### config.mk
export PLATFORM = ihp-sg13g2
export DESIGN_NAME = mem_access_ctrl_flat
export DESIGN_NICKNAME = d
export VERILOG_FILES = /design/src/rtl/mem_access_if.sv /design/src/rtl/mem_access_ctrl.sv /design/src/flat_wrapper.sv
export SDC_FILE = /design/constraint.sdc
export NUM_CORES = 1
export LEC_CHECK = 0
export BUFFER_PORTS_ARGS = -buffer_cell sg13g2_buf_2
export CORE_ASPECT_RATIO = 0.7
export CORE_MARGIN = 20
export CORE_UTILIZATION = 45
export DETAILED_ROUTE_END_ITERATION = 7
export GPL_ROUTABILITY_DRIVEN = 0
export PLACE_DENSITY = 0.69
export SYNTH_ARGS = -nofsm -noshare
export SYNTH_HDL_FRONTEND = slang
export SYNTH_SLANG_ARGS = --single-unit
export TNS_END_PERCENT = 30
### constraint.sdc
create_clock -name clk -period 3.6 [get_ports clk]
set_input_delay 0.18 -clock clk [delete_from_list [all_inputs] [get_ports clk]]
set_output_delay 0.18 -clock clk [all_outputs]
set_load 0.02 [all_outputs]
### src/rtl/mem_access_if.sv
// Bundles the MEM-stage request, pipeline response and data-bus signals of the
// memory access controller. The controller takes the slave modport.
interface mem_access_if;
  logic        mem_op_valid;
  logic [7:0]  mem_op;
  logic [31:0] mem_addr;
  logic [31:0] mem_wdata;
  logic        stall_o;
  logic        ld_valid_o;
  logic [31:0] ld_data_o;
  logic        err_o;
  logic        bus_req_o;
  logic        bus_we_o;
  logic [31:0] bus_addr_o;
  logic [31:0] bus_wdata_o;
  logic [3:0]  bus_be_o;
  logic        bus_ack_i;
  logic [31:0] bus_rdata_i;

  modport slave (
    input  mem_op_valid, mem_op, mem_addr, mem_wdata, bus_ack_i, bus_rdata_i,
    output stall_o, ld_valid_o, ld_data_o, err_o,
    output bus_req_o, bus_we_o, bus_addr_o, bus_wdata_o, bus_be_o
  );

  modport master (
    output mem_op_valid, mem_op, mem_addr, mem_wdata, bus_ack_i, bus_rdata_i,
    input  stall_o, ld_valid_o, ld_data_o, err_o,
    input  bus_req_o, bus_we_o, bus_addr_o, bus_wdata_o, bus_be_o
  );
endinterface

### src/rtl/mem_access_ctrl.sv
// MEM-stage load/store controller: captures one memory op, runs it on the data bus
// with a wait timeout, and returns a one-cycle completion pulse to the pipeline.
module mem_access_ctrl #(
  parameter int unsigned TIMEOUT = 15
) (
  input logic         clk,
  input logic         rst_n,
  mem_access_if.slave ctrl_if
);

  localparam logic [7:0] LwOp = 8'd10;
  localparam logic [7:0] LbOp = 8'd11;
  localparam logic [7:0] SbOp = 8'd12;
  localparam logic [7:0] SwOp = 8'd13;
  localparam logic [7:0] TimeoutCnt = 8'(TIMEOUT);

  typedef enum logic [1:0] {StIdle, StBusy, StResp} state_e;

  state_e      state_q;
  logic [7:0]  cnt_q;
  logic [7:0]  op_q;
  logic [1:0]  lane_q;
  logic        bus_req_q;
  logic        bus_we_q;
  logic [31:0] bus_addr_q;
  logic [31:0] bus_wdata_q;
  logic [3:0]  bus_be_q;
  logic        ld_valid_q;
  logic [31:0] ld_data_q;
  logic        err_q;

  logic        is_mem;
  logic        is_word;
  logic        is_store;
  logic        misaligned;
  logic [3:0]  cap_be;
  logic [31:0] cap_wdata;
  logic [7:0]  rd_byte;
  logic [31:0] load_data;
  logic [7:0]  cnt_inc;

  always_comb begin
    is_mem     = (ctrl_if.mem_op == LwOp) || (ctrl_if.mem_op == LbOp) ||
                 (ctrl_if.mem_op == SbOp) || (ctrl_if.mem_op == SwOp);
    is_word    = (ctrl_if.mem_op == LwOp) || (ctrl_if.mem_op == SwOp);
    is_store   = (ctrl_if.mem_op == SbOp) || (ctrl_if.mem_op == SwOp);
    misaligned = is_word && (ctrl_if.mem_addr[1:0] != 2'b00);
    cap_be     = is_word ? 4'b1111 : (4'b0001 << ctrl_if.mem_addr[1:0]);
    if (ctrl_if.mem_op == SbOp) begin
      cap_wdata = {4{ctrl_if.mem_wdata[7:0]}};
    end else if (ctrl_if.mem_op == LbOp) begin
      cap_wdata = '0;
    end else begin
      cap_wdata = ctrl_if.mem_wdata;
    end
  end

  always_comb begin
    unique case (lane_q)
      2'd0:    rd_byte = ctrl_if.bus_rdata_i[7:0];
      2'd1:    rd_byte = ctrl_if.bus_rdata_i[15:8];
      2'd2:    rd_byte = ctrl_if.bus_rdata_i[23:16];
      default: rd_byte = ctrl_if.bus_rdata_i[31:24];
    endcase
    if (op_q == LwOp) begin
      load_data = ctrl_if.bus_rdata_i;
    end else if (op_q == LbOp) begin
      load_data = {{24{rd_byte[7]}}, rd_byte};
    end else begin
      load_data = '0;
    end
    cnt_inc = cnt_q + 8'd1;
  end

  always_ff @(posedge clk or negedge rst_n) begin
    if (!rst_n) begin
      state_q     <= StIdle;
      cnt_q       <= '0;
      op_q        <= '0;
      lane_q      <= '0;
      bus_req_q   <= 1'b0;
      bus_we_q    <= 1'b0;
      bus_addr_q  <= '0;
      bus_wdata_q <= '0;
      bus_be_q    <= '0;
      ld_valid_q  <= 1'b0;
      ld_data_q   <= '0;
      err_q       <= 1'b0;
    end else begin
      ld_valid_q <= 1'b0;
      err_q      <= 1'b0;
      unique case (state_q)
        StIdle: begin
          if (ctrl_if.mem_op_valid && is_mem) begin
            op_q   <= ctrl_if.mem_op;
            lane_q <= ctrl_if.mem_addr[1:0];
            cnt_q  <= '0;
            if (misaligned) begin
              // Misaligned word access never reaches the bus.
              state_q    <= StResp;
              ld_valid_q <= 1'b1;
              err_q      <= 1'b1;
              ld_data_q  <= '0;
            end else begin
              state_q     <= StBusy;
              bus_req_q   <= 1'b1;
              bus_we_q    <= is_store;
              bus_addr_q  <= {ctrl_if.mem_addr[31:2], 2'b00};
              bus_wdata_q <= cap_wdata;
              bus_be_q    <= cap_be;
            end
          end
        end
        StBusy: begin
          // Ack is checked before the timeout so a last-cycle ack still succeeds.
          if (ctrl_if.bus_ack_i || (cnt_inc == TimeoutCnt)) begin
            state_q     <= StResp;
            bus_req_q   <= 1'b0;
            bus_we_q    <= 1'b0;
            bus_addr_q  <= '0;
            bus_wdata_q <= '0;
            bus_be_q    <= '0;
            ld_valid_q  <= 1'b1;
            err_q       <= !ctrl_if.bus_ack_i;
            ld_data_q   <= ctrl_if.bus_ack_i ? load_data : '0;
          end else begin
            cnt_q <= cnt_inc;
          end
        end
        StResp: begin
          state_q   <= StIdle;
          ld_data_q <= '0;
        end
        default: state_q <= StIdle;
      endcase
    end
  end

  assign ctrl_if.stall_o = rst_n && (((state_q == StIdle) && ctrl_if.mem_op_valid && is_mem) ||
                                     (state_q == StBusy));
  assign ctrl_if.ld_valid_o  = ld_valid_q;
  assign ctrl_if.ld_data_o   = ld_data_q;
  assign ctrl_if.err_o       = err_q;
  assign ctrl_if.bus_req_o   = bus_req_q;
  assign ctrl_if.bus_we_o    = bus_we_q;
  assign ctrl_if.bus_addr_o  = bus_addr_q;
  assign ctrl_if.bus_wdata_o = bus_wdata_q;
  assign ctrl_if.bus_be_o    = bus_be_q;

endmodule

### src/flat_wrapper.sv
// flat-port wrapper written by rule: the top's interface ports become plain ports
module mem_access_ctrl_flat 
#(
  parameter int unsigned TIMEOUT = 15
)
  (clk, rst_n, ctrl_if_mem_op_valid, ctrl_if_mem_op, ctrl_if_mem_addr, ctrl_if_mem_wdata, ctrl_if_bus_ack_i, ctrl_if_bus_rdata_i, ctrl_if_stall_o, ctrl_if_ld_valid_o, ctrl_if_ld_data_o, ctrl_if_err_o, ctrl_if_bus_req_o, ctrl_if_bus_we_o, ctrl_if_bus_addr_o, ctrl_if_bus_wdata_o, ctrl_if_bus_be_o);
  mem_access_if ctrl_if_i ();
  input logic clk;
  input logic rst_n;
  input wire logic [$bits(ctrl_if_i.mem_op_valid)-1:0] ctrl_if_mem_op_valid;
  input wire logic [$bits(ctrl_if_i.mem_op)-1:0] ctrl_if_mem_op;
  input wire logic [$bits(ctrl_if_i.mem_addr)-1:0] ctrl_if_mem_addr;
  input wire logic [$bits(ctrl_if_i.mem_wdata)-1:0] ctrl_if_mem_wdata;
  input wire logic [$bits(ctrl_if_i.bus_ack_i)-1:0] ctrl_if_bus_ack_i;
  input wire logic [$bits(ctrl_if_i.bus_rdata_i)-1:0] ctrl_if_bus_rdata_i;
  output wire logic [$bits(ctrl_if_i.stall_o)-1:0] ctrl_if_stall_o;
  output wire logic [$bits(ctrl_if_i.ld_valid_o)-1:0] ctrl_if_ld_valid_o;
  output wire logic [$bits(ctrl_if_i.ld_data_o)-1:0] ctrl_if_ld_data_o;
  output wire logic [$bits(ctrl_if_i.err_o)-1:0] ctrl_if_err_o;
  output wire logic [$bits(ctrl_if_i.bus_req_o)-1:0] ctrl_if_bus_req_o;
  output wire logic [$bits(ctrl_if_i.bus_we_o)-1:0] ctrl_if_bus_we_o;
  output wire logic [$bits(ctrl_if_i.bus_addr_o)-1:0] ctrl_if_bus_addr_o;
  output wire logic [$bits(ctrl_if_i.bus_wdata_o)-1:0] ctrl_if_bus_wdata_o;
  output wire logic [$bits(ctrl_if_i.bus_be_o)-1:0] ctrl_if_bus_be_o;
  assign ctrl_if_i.mem_op_valid = ctrl_if_mem_op_valid;
  assign ctrl_if_i.mem_op = ctrl_if_mem_op;
  assign ctrl_if_i.mem_addr = ctrl_if_mem_addr;
  assign ctrl_if_i.mem_wdata = ctrl_if_mem_wdata;
  assign ctrl_if_i.bus_ack_i = ctrl_if_bus_ack_i;
  assign ctrl_if_i.bus_rdata_i = ctrl_if_bus_rdata_i;
  assign ctrl_if_stall_o = ctrl_if_i.stall_o;
  assign ctrl_if_ld_valid_o = ctrl_if_i.ld_valid_o;
  assign ctrl_if_ld_data_o = ctrl_if_i.ld_data_o;
  assign ctrl_if_err_o = ctrl_if_i.err_o;
  assign ctrl_if_bus_req_o = ctrl_if_i.bus_req_o;
  assign ctrl_if_bus_we_o = ctrl_if_i.bus_we_o;
  assign ctrl_if_bus_addr_o = ctrl_if_i.bus_addr_o;
  assign ctrl_if_bus_wdata_o = ctrl_if_i.bus_wdata_o;
  assign ctrl_if_bus_be_o = ctrl_if_i.bus_be_o;
  mem_access_ctrl #(.TIMEOUT(TIMEOUT)) u_core (.clk(clk), .rst_n(rst_n), .ctrl_if(ctrl_if_i));
endmodule
After elaboration in Yosys (flattened, before gate mapping)
Index checks and enable logic that the tools add are counted.

word-level totals
  register bits = 124
  input bits = 108
  output and inout port bits = 105

operators by class
  reductions and logical operators = 23
  shifts and indexed selects = 1
  muxes and demuxes = 42
  eq/ne operators = 16
  add/sub/neg operators = 1

operators by type and width
  cell                 number
  $mux 32              13
  $pmux 32 s2          2
  $pmux 32 s3          1
  $eq 8x4->1 const B   7
  $pmux 8 s3           1
  $mux 4               4
  $mux 8               2
  $pmux 8 s2           1
  $mux 1               9
  $add 8x1->8 const B  1
  $pmux 1 s2           4
  $pmux 4 s2           1
  $reduce_and 4->1     2
  $logic_or 1x1->1     7
  $mux 2               3
  $ne 2x1->1 const B   3
  $logic_and 1x1->1    5
  $eq 2x1->1 const B   2
  $eq 2x2->1 const B   2
  $logic_not 2->1      2
  $ne 2x2->1 const B   2
  $pmux 2 s2           1
  $reduce_and 2->1     2
  $reduce_bool 2->1    2
  other kinds (4)      4

Depth between registers and ports, before layout
Gate-level depths: netlist of run 1.

  depth in word-level cells = 7
  gate-level depth with buffers = 9
  depth with buffers taken out = 5

Worst setup path after synthesis of run 1
No wires, ideal clock.

  path kind = flip-flop to flip-flop
  start = register u_core.cnt_q[5]
  end = register u_core.ld_data_q[0], in the netlist u_core.ctrl_if.ld_data_o[0]
  path slack = 2.395 ns
  period minus slack after synthesis = 1.205 ns
  arrival = 1.088 ns
  setup time = 0.117 ns
  cell stages (with the launch flop) = 10
  cell sequence = dfrbpq_1 > buf_8 > nand4_1 > mux2_1 > a22oi_1 > buf_2 > and3_1 > buf_8 > buf_8 > a21o_1

on the way
  word-level cells in the longest chain between the ends = 5

ends and longest elaborated chain
  element                     line                    source
  start, declared             mem_access_ctrl.sv:20   logic [7:0] cnt_q;
  start signal, assigned      mem_access_ctrl.sv:127  cnt_q <= cnt_inc;
  $add 8x1->8                 mem_access_ctrl.sv:72   cnt_inc = cnt_q + 8'd1;
  $eq 8x4->1                  mem_access_ctrl.sv:116  if (ctrl_if.bus_ack_i || (cnt_inc == TimeoutCnt)) begin
  $logic_or 1x1->1            mem_access_ctrl.sv:116
  $ne 2x1->1 (no line)        n/a
  $reduce_and 4->1 (no line)  n/a
  end signal, assigned        mem_access_ctrl.sv:125  ld_data_q <= ctrl_if.bus_ack_i ? load_data : '0;
  end, declared               mem_access_ctrl.sv:29   logic [31:0] ld_data_q;

Every way passes these cells.
A chain may end at the register's enable or synchronous reset.

Worst setup path after layout of run 1
  start = register u_core.cnt_q[5]
  end = register u_core.bus_wdata_q[1], in the netlist u_core.ctrl_if.bus_wdata_o[1]

on the way
  word-level cells in the longest chain between the ends = 5

ends and longest elaborated chain
  element                     line                    source
  $add 8x1->8                 mem_access_ctrl.sv:72
  $eq 8x4->1                  mem_access_ctrl.sv:116
  $logic_or 1x1->1            mem_access_ctrl.sv:116
  $ne 2x1->1 (no line)        n/a
  $reduce_and 4->1 (no line)  n/a
  end signal, assigned        mem_access_ctrl.sv:109  bus_wdata_q <= cap_wdata;
  end, declared               mem_access_ctrl.sv:26   logic [31:0] bus_wdata_q;

Every way passes these cells.

==> results of run 1 <==
power by group through the flow:
stage	Sequential, mW	Clock, mW	Combinational [mW]
after floorplan	2.08	0	0.158
after global routing	2.04	1.93	0.434
after CTS	2.03	1.86	0.400
final	2.03	1.85	0.400
after detailed placement	2.04	0	0.379
after global placement	2.04	0	0.372
stage by stage:
step | hold WS [ns] | cells
finish | 0.0116 | 994
global route | 0.00704 | 994
CTS | 0.000983 | 994
detailed placement | 0.268 | 909
global placement | 0.267 | 909
floorplan | 0.256 | 681
worst max-delay path, delay by kind of cell (launching register included):
| kind | cells | cell delay (ns) |
|---|---|---|
| buf+inv | 4 | 0.77 |
| mux | 1 | 0.17 |
| compound gates | 2 | 0.37 |
| flops | 1 | 0.24 |
| simple gates | 2 | 0.24 |
flip-flops by register name, indices dropped and copies added (netlist names):
signal	cells
u_core.ctrl_if.bus_wdata_o	32
u_core.ctrl_if.ld_data_o	32
u_core.ctrl_if.bus_addr_o	30
u_core.cnt_q	8
u_core.op_q	8
u_core.ctrl_if.bus_be_o	4
u_core.lane_q	2
u_core.state_q	2
u_core.ctrl_if.bus_req_o	1
u_core.ctrl_if.bus_we_o	1
u_core.ctrl_if.err_o	1
u_core.ctrl_if.ld_valid_o	1
final cells by class:
type	count	share of cell area
Tie cell	2	0.000943
Clock buffer	49	0.0977
Timing Repair Buffer	322	0.194
Inverter	38	0.0134
Multi-Input combinational cell	455	0.304
Sequential cell	122	0.388
Clock inverter	6	0.00212
cell usage in the layout (no fill, tap or decap), types with 2 or more instances in the layout:
cell type        n
buf_2          210
dfrbpq_1       122
nand2_1         84
buf_1           82
o21ai_1         61
nand3_1         50
inv_1           44
nand2b_1        43
a21o_1          39
buf_8           33
a221oi_1        31
dlygate4sd3_1   30
mux2_1          29
and2_1          28
a21oi_1         27
nor2b_1         16
buf_16          16
nand4_1         12
nand3b_1         7
nor2_1           6
nor4_1           4
or2_1            3
nor2b_2          2
nand2_2          2
a22oi_1          2
nor3_1           2
tielo            2
timing repair:
item	4_1_cts	5_1_grt
hold buffers	30	0
resized for setup	0	0
hold endpoints to repair	30	0
cells by family (layout without fill, tap and decap cells):
| kind of cell | count (synthesis) | in the layout | synth area share |
|---|---|---|---|
| other | 1 | 2 | 0.000622 |
| buffers and inverters | 102 | 415 | 0.0866 |
| flip-flops | 122 | 122 | 0.512 |
| multiplexers | 30 | 30 | 0.0484 |
| AND/OR/NAND/NOR | 265 | 265 | 0.201 |
| AO/OA/AOI/OAI | 160 | 160 | 0.151 |
cells in the mapped netlist (27+ instances only):
library cell	count
dfrbpq_1	122
nand2_1	84
o21ai_1	61
nand3_1	50
nand2b_1	43
a21o_1	39
inv_1	38
a221oi_1	31
mux2_1	29
and2_1	28
a21oi_1	27
buf_1	27
metal layers:
| metal | vias to the layer above | global-route usage |
|---|---|---|
| Metal4 | 0 | 0.00269 |
| Metal3 | 126 | 0.157 |
| Metal5 | - | 0 |
| Metal1 | 3062 | - |
| Metal2 | 2834 | 0.241 |
final timing paths:
kind                                              from  depth (start not counted)                                    endpoint  slack (ns)
hold / removal                    ctrl_if_mem_addr[29]                          3   u_core.ctrl_if.bus_addr_o[29]$_DFFE_PN0P_        0.01
setup / recovery           u_core.cnt_q[5]$_DFFE_PN0P_                          9   u_core.ctrl_if.bus_wdata_o[1]$_DFFE_PN0P_        1.67
setup reg to reg           u_core.cnt_q[5]$_DFFE_PN0P_                          9   u_core.ctrl_if.bus_wdata_o[1]$_DFFE_PN0P_        1.67
min in group asynchronous                        rst_n                          1   u_core.ctrl_if.bus_addr_o[23]$_DFFE_PN0P_        0.03
max in group asynchronous                        rst_n                          5  u_core.ctrl_if.bus_wdata_o[15]$_DFFE_PN0P_        2.52
hold reg to reg             u_core.op_q[6]$_DFFE_PN0P_                          1                  u_core.op_q[6]$_DFFE_PN0P_        0.27
==> out/metrics.csv, run 1 <==
metric,value,unit
synthFlopType,dfrbpq_1,
avgSynthCellArea,17.2,um^2
slowest_stage,a22oi_1,
multi_input_area,4670,um^2
synthCells,680,
p_comb_frac,0.093,
intPower,3.49,mW
maxSlewViolCount,0,
synth_area,11700,um^2
grtUsageTotal,0.0980,
grt_antenna_before_repair,0,
switching_share,0.185,
die_x,232,um
total_leakage_power,701,nW
ys_types,34,
rsz0062_at_grt,no,
placed_area,13400,um^2
arrival,2.16,ns
grt_pass1_wl,46100,um
clk_latency,0.37,ns
cp.required,3.83,ns
power,4.28,mW
drv_fanout,1,
cts_tree,done,
setup_violations,0,
switchingPower,0.792,mW
layout-drive-gt1-share,0.267,
slowest_delay,0.27,ns
seq_area,5980,um^2
drt_first_pass_iters,4,
final_util,0.624,
cts_setup_buffers,0,
std_cell_rows,34,
topRoutingLayerUsed,Metal4,
n_tap_cell,0,
fin_area,15400,um^2
worstSetupPathType,register to register,
drt_iter0_markers,277,
area_growth,32.0,%
root_buffer,buf_8,
dp_hpwl,24100,um
numCtsBuffers,49,
cts_max_level,5,
wl_metal4,767,um
initial_core_util,0.473,
violations,fanout limit,
grt_max_degree,17,
ys.warnings.count,1,
start_kind,register,
crit_path_frequent_cell,buf_1,
ys_ff_latch,122,
fmax,517,MHz
ant_nets,0,
worst_pin_slew,0.427,ns
path_cells,"nand4_1, mux2_1, a22oi_1, buf_1, buf_1, buf_1, buf_1, nand2_1, o21ai_1",
pre_cts_ws,1.67,ns
drv_cap,0,
clockPowerShare,0.432,
hp-class,input port to register,
drt-wirelength-per-cell,30.6,um
ir_drop,8000,uV
wl,30400,um
num_io_pins,213,
fp.dieH,175,um
status,"complete, but fails checks",
cts.sinks,122,
fin_tns_setup,0,ns
route.detailed.drc,0,
vias,6022,
ys_seq_area_frac,0.512,
grt_overflow_total,0,
skew,0.00966,ns
clk_path_buf_depth,3,
post-synth-top-area-cell,dfrbpq_1,
hold_viol,0,
synth_top_area_share,0.512,
crit_path_end_kind,register,
wl_metal3,13500,um
die_area,40600,um^2
power.density,278,nW/um^2
fill_cells,1255,
power_frac_seq,0.474,
num_antenna_cells,0,
metal2_length,16200,um
core_region_area,24700,um^2
portBuffers,210,
min_period,1.93,ns
grt_pass1_vias,6423,
final.period_utilization,0.537,
cp_max_fo,8,
clk_pin_slew,0.03,ns
synth.area.top_cells,"dfrbpq_1 51%, nand2_1 5.2%, o21ai_1 4.7%",
max-slew-margin-rel,0.830,
nNetsFinal,1098,
timing.final.ws_setup,1.67,ns
via_per_inst,6.06,
Note: power is estimated with default switching activity, not from simulation.
==> run 2: changes to the inputs <==
PLACE_DENSITY = 0.72   (was 0.69)
clock period = 1.7 ns   (was 3.6 ns; I/O delays follow)
==> run 2 against run 1 <==
Against the previous run:
- the flow still finishes with violations (fanout limit)
- critical path depth is the same
- sequential share of layout area down 2.1 points
- design area grew 5.6%
- clock power increased by 110%
- utilization increased by 3.5 points
- via count increased by 3.7%
- power up 110%
- worst hold slack gained 0.013 ns
- cell count rose by 5.9%
- clock skew down 0.0040 ns
- die area is the same
- critical path type unchanged
==> out/metrics.csv, run 2 (synthesis results as in run 1) <==
metric,value,unit,change
num_io_pins,213,,unchanged
total_leakage_power,663,nW,-5.4%
grt_antenna_before_repair,0,,unchanged
fp.dieH,175,um,unchanged
status,"complete, but fails checks",,
hp-class,input port to register,,
cp.required,1.94,ns,-1.89 ns
cts_max_level,5,,unchanged
drt_iter0_markers,243,,-12%
rsz0062_at_grt,no,,
initial_core_util,0.473,,unchanged
clockPowerShare,0.427,,-0.005
crit_path_end_kind,register,,
area_growth,39.4,%,
cts.sinks,122,,unchanged
wl,30900,um,+1.7%
final.period_utilization,0.929,,+0.392
numCtsBuffers,49,,unchanged
drv_fanout,1,,unchanged
power_frac_seq,0.473,,about the same
dp_hpwl,23300,um,-3.3%
switchingPower,1.65,mW,+110%
min_period,1.58,ns,-0.353 ns
clk_path_buf_depth,3,,unchanged
grt_overflow_total,0,,unchanged
route.detailed.drc,0,,unchanged
drv_cap,0,,unchanged
max-slew-margin-rel,0.868,,+0.0381
maxSlewViolCount,0,,unchanged
violations,fanout limit,,
core_region_area,24700,um^2,unchanged
worstSetupPathType,register to register,,
drt-wirelength-per-cell,29.4,um,-4.0%
setup_violations,0,,unchanged
n_tap_cell,0,,unchanged
drt_first_pass_iters,5,,+1
p_comb_frac,0.101,,+0.008
nNetsFinal,1157,,+5.4%
fin_tns_setup,0,ns,unchanged
finalNonFillerCells,1053,,+5.9%
mostFrequentLayoutCell,buf_2,,
final_cell_mix,"220 x buf_2, 122 x dfrbpq_1, 85 x buf_1",,
portBuffers,210,,unchanged
dpl.cell_count,924,,+1.7%
arrival,1.82,ns,-0.34 ns
grt_max_degree,17,,unchanged
start_kind,register,,
vias,6242,,+3.7%
root_buffer,buf_8,,
power.density,559,nW/um^2,+100%
intPower,7.44,mW,+110%
cts_tree,done,,
worst_pin_slew,0.331,ns,-0.0956 ns
via_per_inst,5.93,,-2.2%
grtUsageTotal,0.0989,,+0.000944
grt_pass1_vias,6537,,+1.8%
switching_share,0.182,,-0.00328
num_antenna_cells,0,,unchanged
clk_latency,0.36,ns,about the same
fmax,633,MHz,+22%
clk_pin_slew,0.02,ns,about the same
ant_nets,0,,unchanged
die_x,232,um,unchanged
die_area,40600,um^2,unchanged
std_cell_rows,34,,unchanged
grt_pass1_wl,46200,um,+0.23%
hold_viol,0,,unchanged
layout-drive-gt1-share,0.264,,-0.00259
cp_max_fo,8,,unchanged
skew,0.00569,ns,-0.00397 ns
ir_drop,8780,uV,+9.7%
run 2: metrics by stage:
stage	setup slack, ns	power (mW)	hold slack [ns]	util	area [um^2]
CTS	0.0341	9.12	0.00459	0.659	16300
global route	0.0151	9.37	0.00877	0.659	16300
global placement	0.144	5.12	0.249	0.548	13500
finish	0.120	9.10	0.0246	0.659	16300
floorplan	0.495	4.74	0.168	-	11700
detailed placement	0.0449	5.13	0.256	0.548	13500
run 2: critical path, stage by stage, from the launching register on:
cell and delay (ns):
dfrbpq_1 0.24, nand4_1 0.20, mux2_1 0.18, a22oi_1 0.08, buf_2 0.12, buf_1 0.17
buf_1 0.14, buf_1 0.13, and2_1 0.11, mux2_1 0.08
run 2: what timing repair did:
action	4_1_cts	5_1_grt
setup buffers	0	1
hold buffers	73	0
hold endpoints to repair	73	0
resized for setup	0	2
setup endpoints to repair	0	32
run 2: path summary, 6_finish.rpt:
check	from	end	slack (ns)	cells past startpoint
worst min register to register	u_core.op_q[5]$_DFFE_PN0P_	u_core.op_q[5]$_DFFE_PN0P_	0.27	1
worst min-delay path	ctrl_if_mem_wdata[22]	u_core.ctrl_if.bus_wdata_o[22]$_DFFE_PN0P_	0.02	4
worst max-delay path	u_core.cnt_q[5]$_DFFE_PN0P_	u_core.ctrl_if.bus_wdata_o[12]$_DFFE_PN0P_	0.12	9
max in group asynchronous	rst_n	u_core.ctrl_if.ld_data_o[31]$_DFFE_PN0P_	1.19	3
worst max register to register	u_core.cnt_q[5]$_DFFE_PN0P_	u_core.ctrl_if.bus_wdata_o[12]$_DFFE_PN0P_	0.12	9
min in group asynchronous	rst_n	u_core.ctrl_if.bus_addr_o[8]$_DFFE_PN0P_	0.12	2
run 2: power groups by stage:
stage	Clock [mW]	Combinational, mW	Sequential (mW)
after floorplan	0	0.335	4.40
after global placement	0	0.794	4.33
after detailed placement	0	0.801	4.32
after CTS	3.91	0.906	4.30
after global routing	4.07	0.985	4.31
final	3.88	0.916	4.30
run 2: layout make-up:
cell class	count	area (um^2)
Clock inverter	6	32.7
Inverter	38	207
Timing Repair Buffer	381	3860
Fill cell	1201	8410
Tie cell	2	14.5
Multi-Input combinational cell	455	4670
Clock buffer	49	1500
Sequential cell	122	5980
run 2: metal layers:
metal	vias up	routed length, um	GRT usage
Metal1	3187	-	-
Metal3	187	13900	0.162
Metal5	-	0	0
Metal4	0	1360	0.00580
Metal2	2868	15700	0.237
==> run 3: changes to the inputs <==
ABC_AREA = 1   (was not set)
PLACE_DENSITY = 0.73   (was 0.72)
==> run 3 against run 2 <==
Against the previous run:
- the run still ends with fanout limit unresolved
- clock-buffer cell count is the same
- sequential share of layout area shrank 0.78 points
- flip-flop and latch count is the same
- worst hold slack lost 0.0064 ns
- critical path type unchanged
- largest power group unchanged
==> out/metrics.csv, run 3 <==
metric,value,unit,change
std_cell_rows,34,,unchanged
vias,6445,,+3.3%
cp.required,1.94,ns,about the same
drt-wirelength-per-cell,26.3,um,-10%
path_cells,"inv_1, nor3_2, nand3_1, xnor2_1, nor2_2, nand2_1, nand2_2, nand2_2, nand2_2, nand2_2, buf_8, buf_4, nand2_1, nand2_1",,
route.detailed.drc,0,,unchanged
synthCells,761,,+12%
synth_common_cells,"199 x nand2_1, 122 x dfrbpq_1, 110 x o21ai_1, 97 x inv_1, 95 x nand3_1",,
crit_path_frequent_cell,nand2_2,,
yosysMostFrequentCell,nand2_1,,
ys_seq_area_frac,0.530,,+0.0181
rsz0062_at_grt,yes,,
worst_pin_slew,0.377,ns,+0.0459 ns
ys_ff_latch,122,,unchanged
num_antenna_cells,0,,unchanged
worst_hold_path.num_cells,5,,+1
synth-compound-area-share,0.0948,,-0.0565
drv_fanout,1,,unchanged
synth_xor_area_frac,0.00258,,+0.00258
start_kind,register,,
slowest_delay,0.20,ns,-0.04 ns
cts_tree,done,,
avgSynthCellArea,14.8,um^2,-14%
cts.sinks,122,,unchanged
clk_pin_slew,0.02,ns,about the same
power,10.3,mW,+13%
die_x,229,um,-1.4%
clk_latency,0.36,ns,about the same
post-synth-top-area-cell,dfrbpq_1,,
clk_path_buf_depth,3,,unchanged
n_tap_cell,0,,unchanged
hold_slack,0.0182,ns,-0.00638 ns
power.density,620,nW/um^2,+11%
drv_cap,0,,unchanged
num_io_pins,213,,unchanged
arrival,1.87,ns,+0.05 ns
grt_pass1_vias,6685,,+2.3%
grt_max_degree,17,,unchanged
synth_area,11300,um^2,-3.4%
synth_comb_area_leader,simple AND/OR/NAND/NOR gates,,
max-slew-margin-rel,0.850,,-0.0183
final_cell_mix,"221 x buf_2, 198 x nand2_1, 120 x dfrbpq_1",,
grt_antenna_before_repair,0,,unchanged
maxSlewViolCount,0,,unchanged
cts_max_level,5,,unchanged
drt_first_pass_iters,4,,-1
skew,0.00742,ns,+0.00173 ns
synth_top_area_share,0.530,,+0.0181
layout-drive-gt1-share,0.293,,+0.0287
nNetsFinal,1276,,+10%
hold_viol,0,,unchanged
via_per_inst,5.50,,-7.2%
cp_max_fo,8,,unchanged
initial_core_util,0.465,,-0.00804
hp-class,input port to register,,
grt_overflow_total,0,,unchanged
wl_metal4,1300,um,-4.3%
yosys.area_share.simple,0.275,,+0.0738
ys_types,26,,-24%
fmax,614,MHz,-3.1%
numCtsBuffers,49,,unchanged
mostFrequentLayoutCell,buf_2,,
rr_worst_depth,14,,+5
setup_violations,0,,unchanged
grtUsageTotal,0.102,,+0.00337
grt_pass1_wl,45900,um,-0.55%
final.period_utilization,0.959,,+0.0295
min_period,1.63,ns,+0.0501 ns
dp_hpwl,22500,um,-3.3%
crit_path_end_kind,register,,
final_util,0.686,,+0.0266
synthFlopType,dfrbpq_1,,
ys.warnings.count,1,,unchanged
topRoutingLayerUsed,Metal4,,
wl_metal3,13900,um,+0.66%
fp.dieH,172,um,-1.3%
ff2ff_setup_slack,0.07,ns,-0.05 ns
core_region_area,24200,um^2,-1.7%
worstSetupPathType,register to register,,
slowest_stage,dfrbpq_1,,
area_growth,47.5,%,
status,"complete, but fails checks",,
portBuffers,210,,unchanged
drt_iter0_markers,278,,+14%
root_buffer,buf_8,,
ant_nets,0,,unchanged
violations,fanout limit,,
synth_mux_area_frac,0,,-0.0484
metal2_length,15600,um,-0.48%
ir_drop,29600,uV,+240%
die_area,39500,um^2,-2.7%
wl,30900,um,-0.14%
synth.area.top_cells,"dfrbpq_1 53%, nand2_1 13%, o21ai_1 8.9%",,
total_leakage_power,627,nW,-5.5%
==> run 3: cell types whose count changed after synthesis, sizes merged, moves of 31 or more <==
cell | before | now
nand3 | 50 | 95
nand2b | 43 | 3
nand2 | 86 | 244
a21o | 39 | 1
inv | 38 | 98
a221oi | 31 | 0
o21ai | 61 | 110
==> run 3: logic make-up after synthesis <==
group	Yosys count
buffers and inverters	147
other	1
xor gates and xnor gates	2
and+or+nand+nor	372
DFF	122
AOI/OAI and AO/OA	117
==> run 3: report_power, final <==
| group | internal [mW] | switching (mW) |
|---|---|---|
| clock network | 2.79 | 1.13 |
| logic | 0.680 | 0.827 |
| registers | 4.65 | 0.231 |
==> run 3: final timing paths <==
path	start	to
min reg2reg	u_core.op_q[4]$_DFFE_PN0P_	u_core.op_q[4]$_DFFE_PN0P_
min	ctrl_if_mem_wdata[8]	u_core.ctrl_if.bus_wdata_o[8]$_DFFE_PN0P_
max reg2reg	u_core.cnt_q[2]$_DFFE_PN0P_	u_core.ctrl_if.bus_wdata_o[13]$_DFFE_PN0P_
max	u_core.cnt_q[2]$_DFFE_PN0P_	u_core.ctrl_if.bus_wdata_o[13]$_DFFE_PN0P_
max in group asynchronous	rst_n	u_core.ctrl_if.bus_wdata_o[2]$_DFFE_PN0P_
min in group asynchronous	rst_n	u_core.ctrl_if.ld_data_o[16]$_DFFE_PN0P_
==> run 3: per-stage QoR <==
step	instance area (um^2)	worst slack, ns	setup TNS, ns	cells
after global placement	13400	0.114	0	1015
after CTS	16400	0.0199	0	1162
after global routing	16600	-0.0604	-1.74	1172
final	16600	0.0702	0	1172
after detailed placement	13400	0.0502	0	1015
after floorplan	11300	0.251	0	762
==> run 3: layout make-up <==
type / count / area, um^2
multi-input cells: 491 / 4210
clock inverters: 6 / 32.7
flip-flops and latches: 122 / 5980
clock buffers: 49 / 1500
repair buffers: 404 / 4350
tie cells: 2 / 14.5
fillers: 1155 / 7620
inverters: 98 / 535
==> run 3: worst max-delay path: cells and delay by family, from the launching register on <==
| kind | cells | cell delay [ns] |
|---|---|---|
| XOR/XNOR | 1 | 0.17 |
| buffers and inverters | 3 | 0.30 |
| flip-flops | 1 | 0.20 |
| AND/OR/NAND/NOR | 10 | 0.83 |
==> run 3: timing repair <==
item                                    4_1_cts  5_1_grt
hold endpoints to repair                     95        0
endpoints found under the setup margin        0       85
setup buffers                                 0       10
hold buffers                                 92        0
resized for setup                             0       26
==> run 3: routing by layer <==
metal | global-route usage | up-vias
Metal4 | 0.00388 | 0
Metal3 | 0.167 | 187
Metal2 | 0.248 | 2935
Metal1 | - | 3323
Metal5 | 0 | -
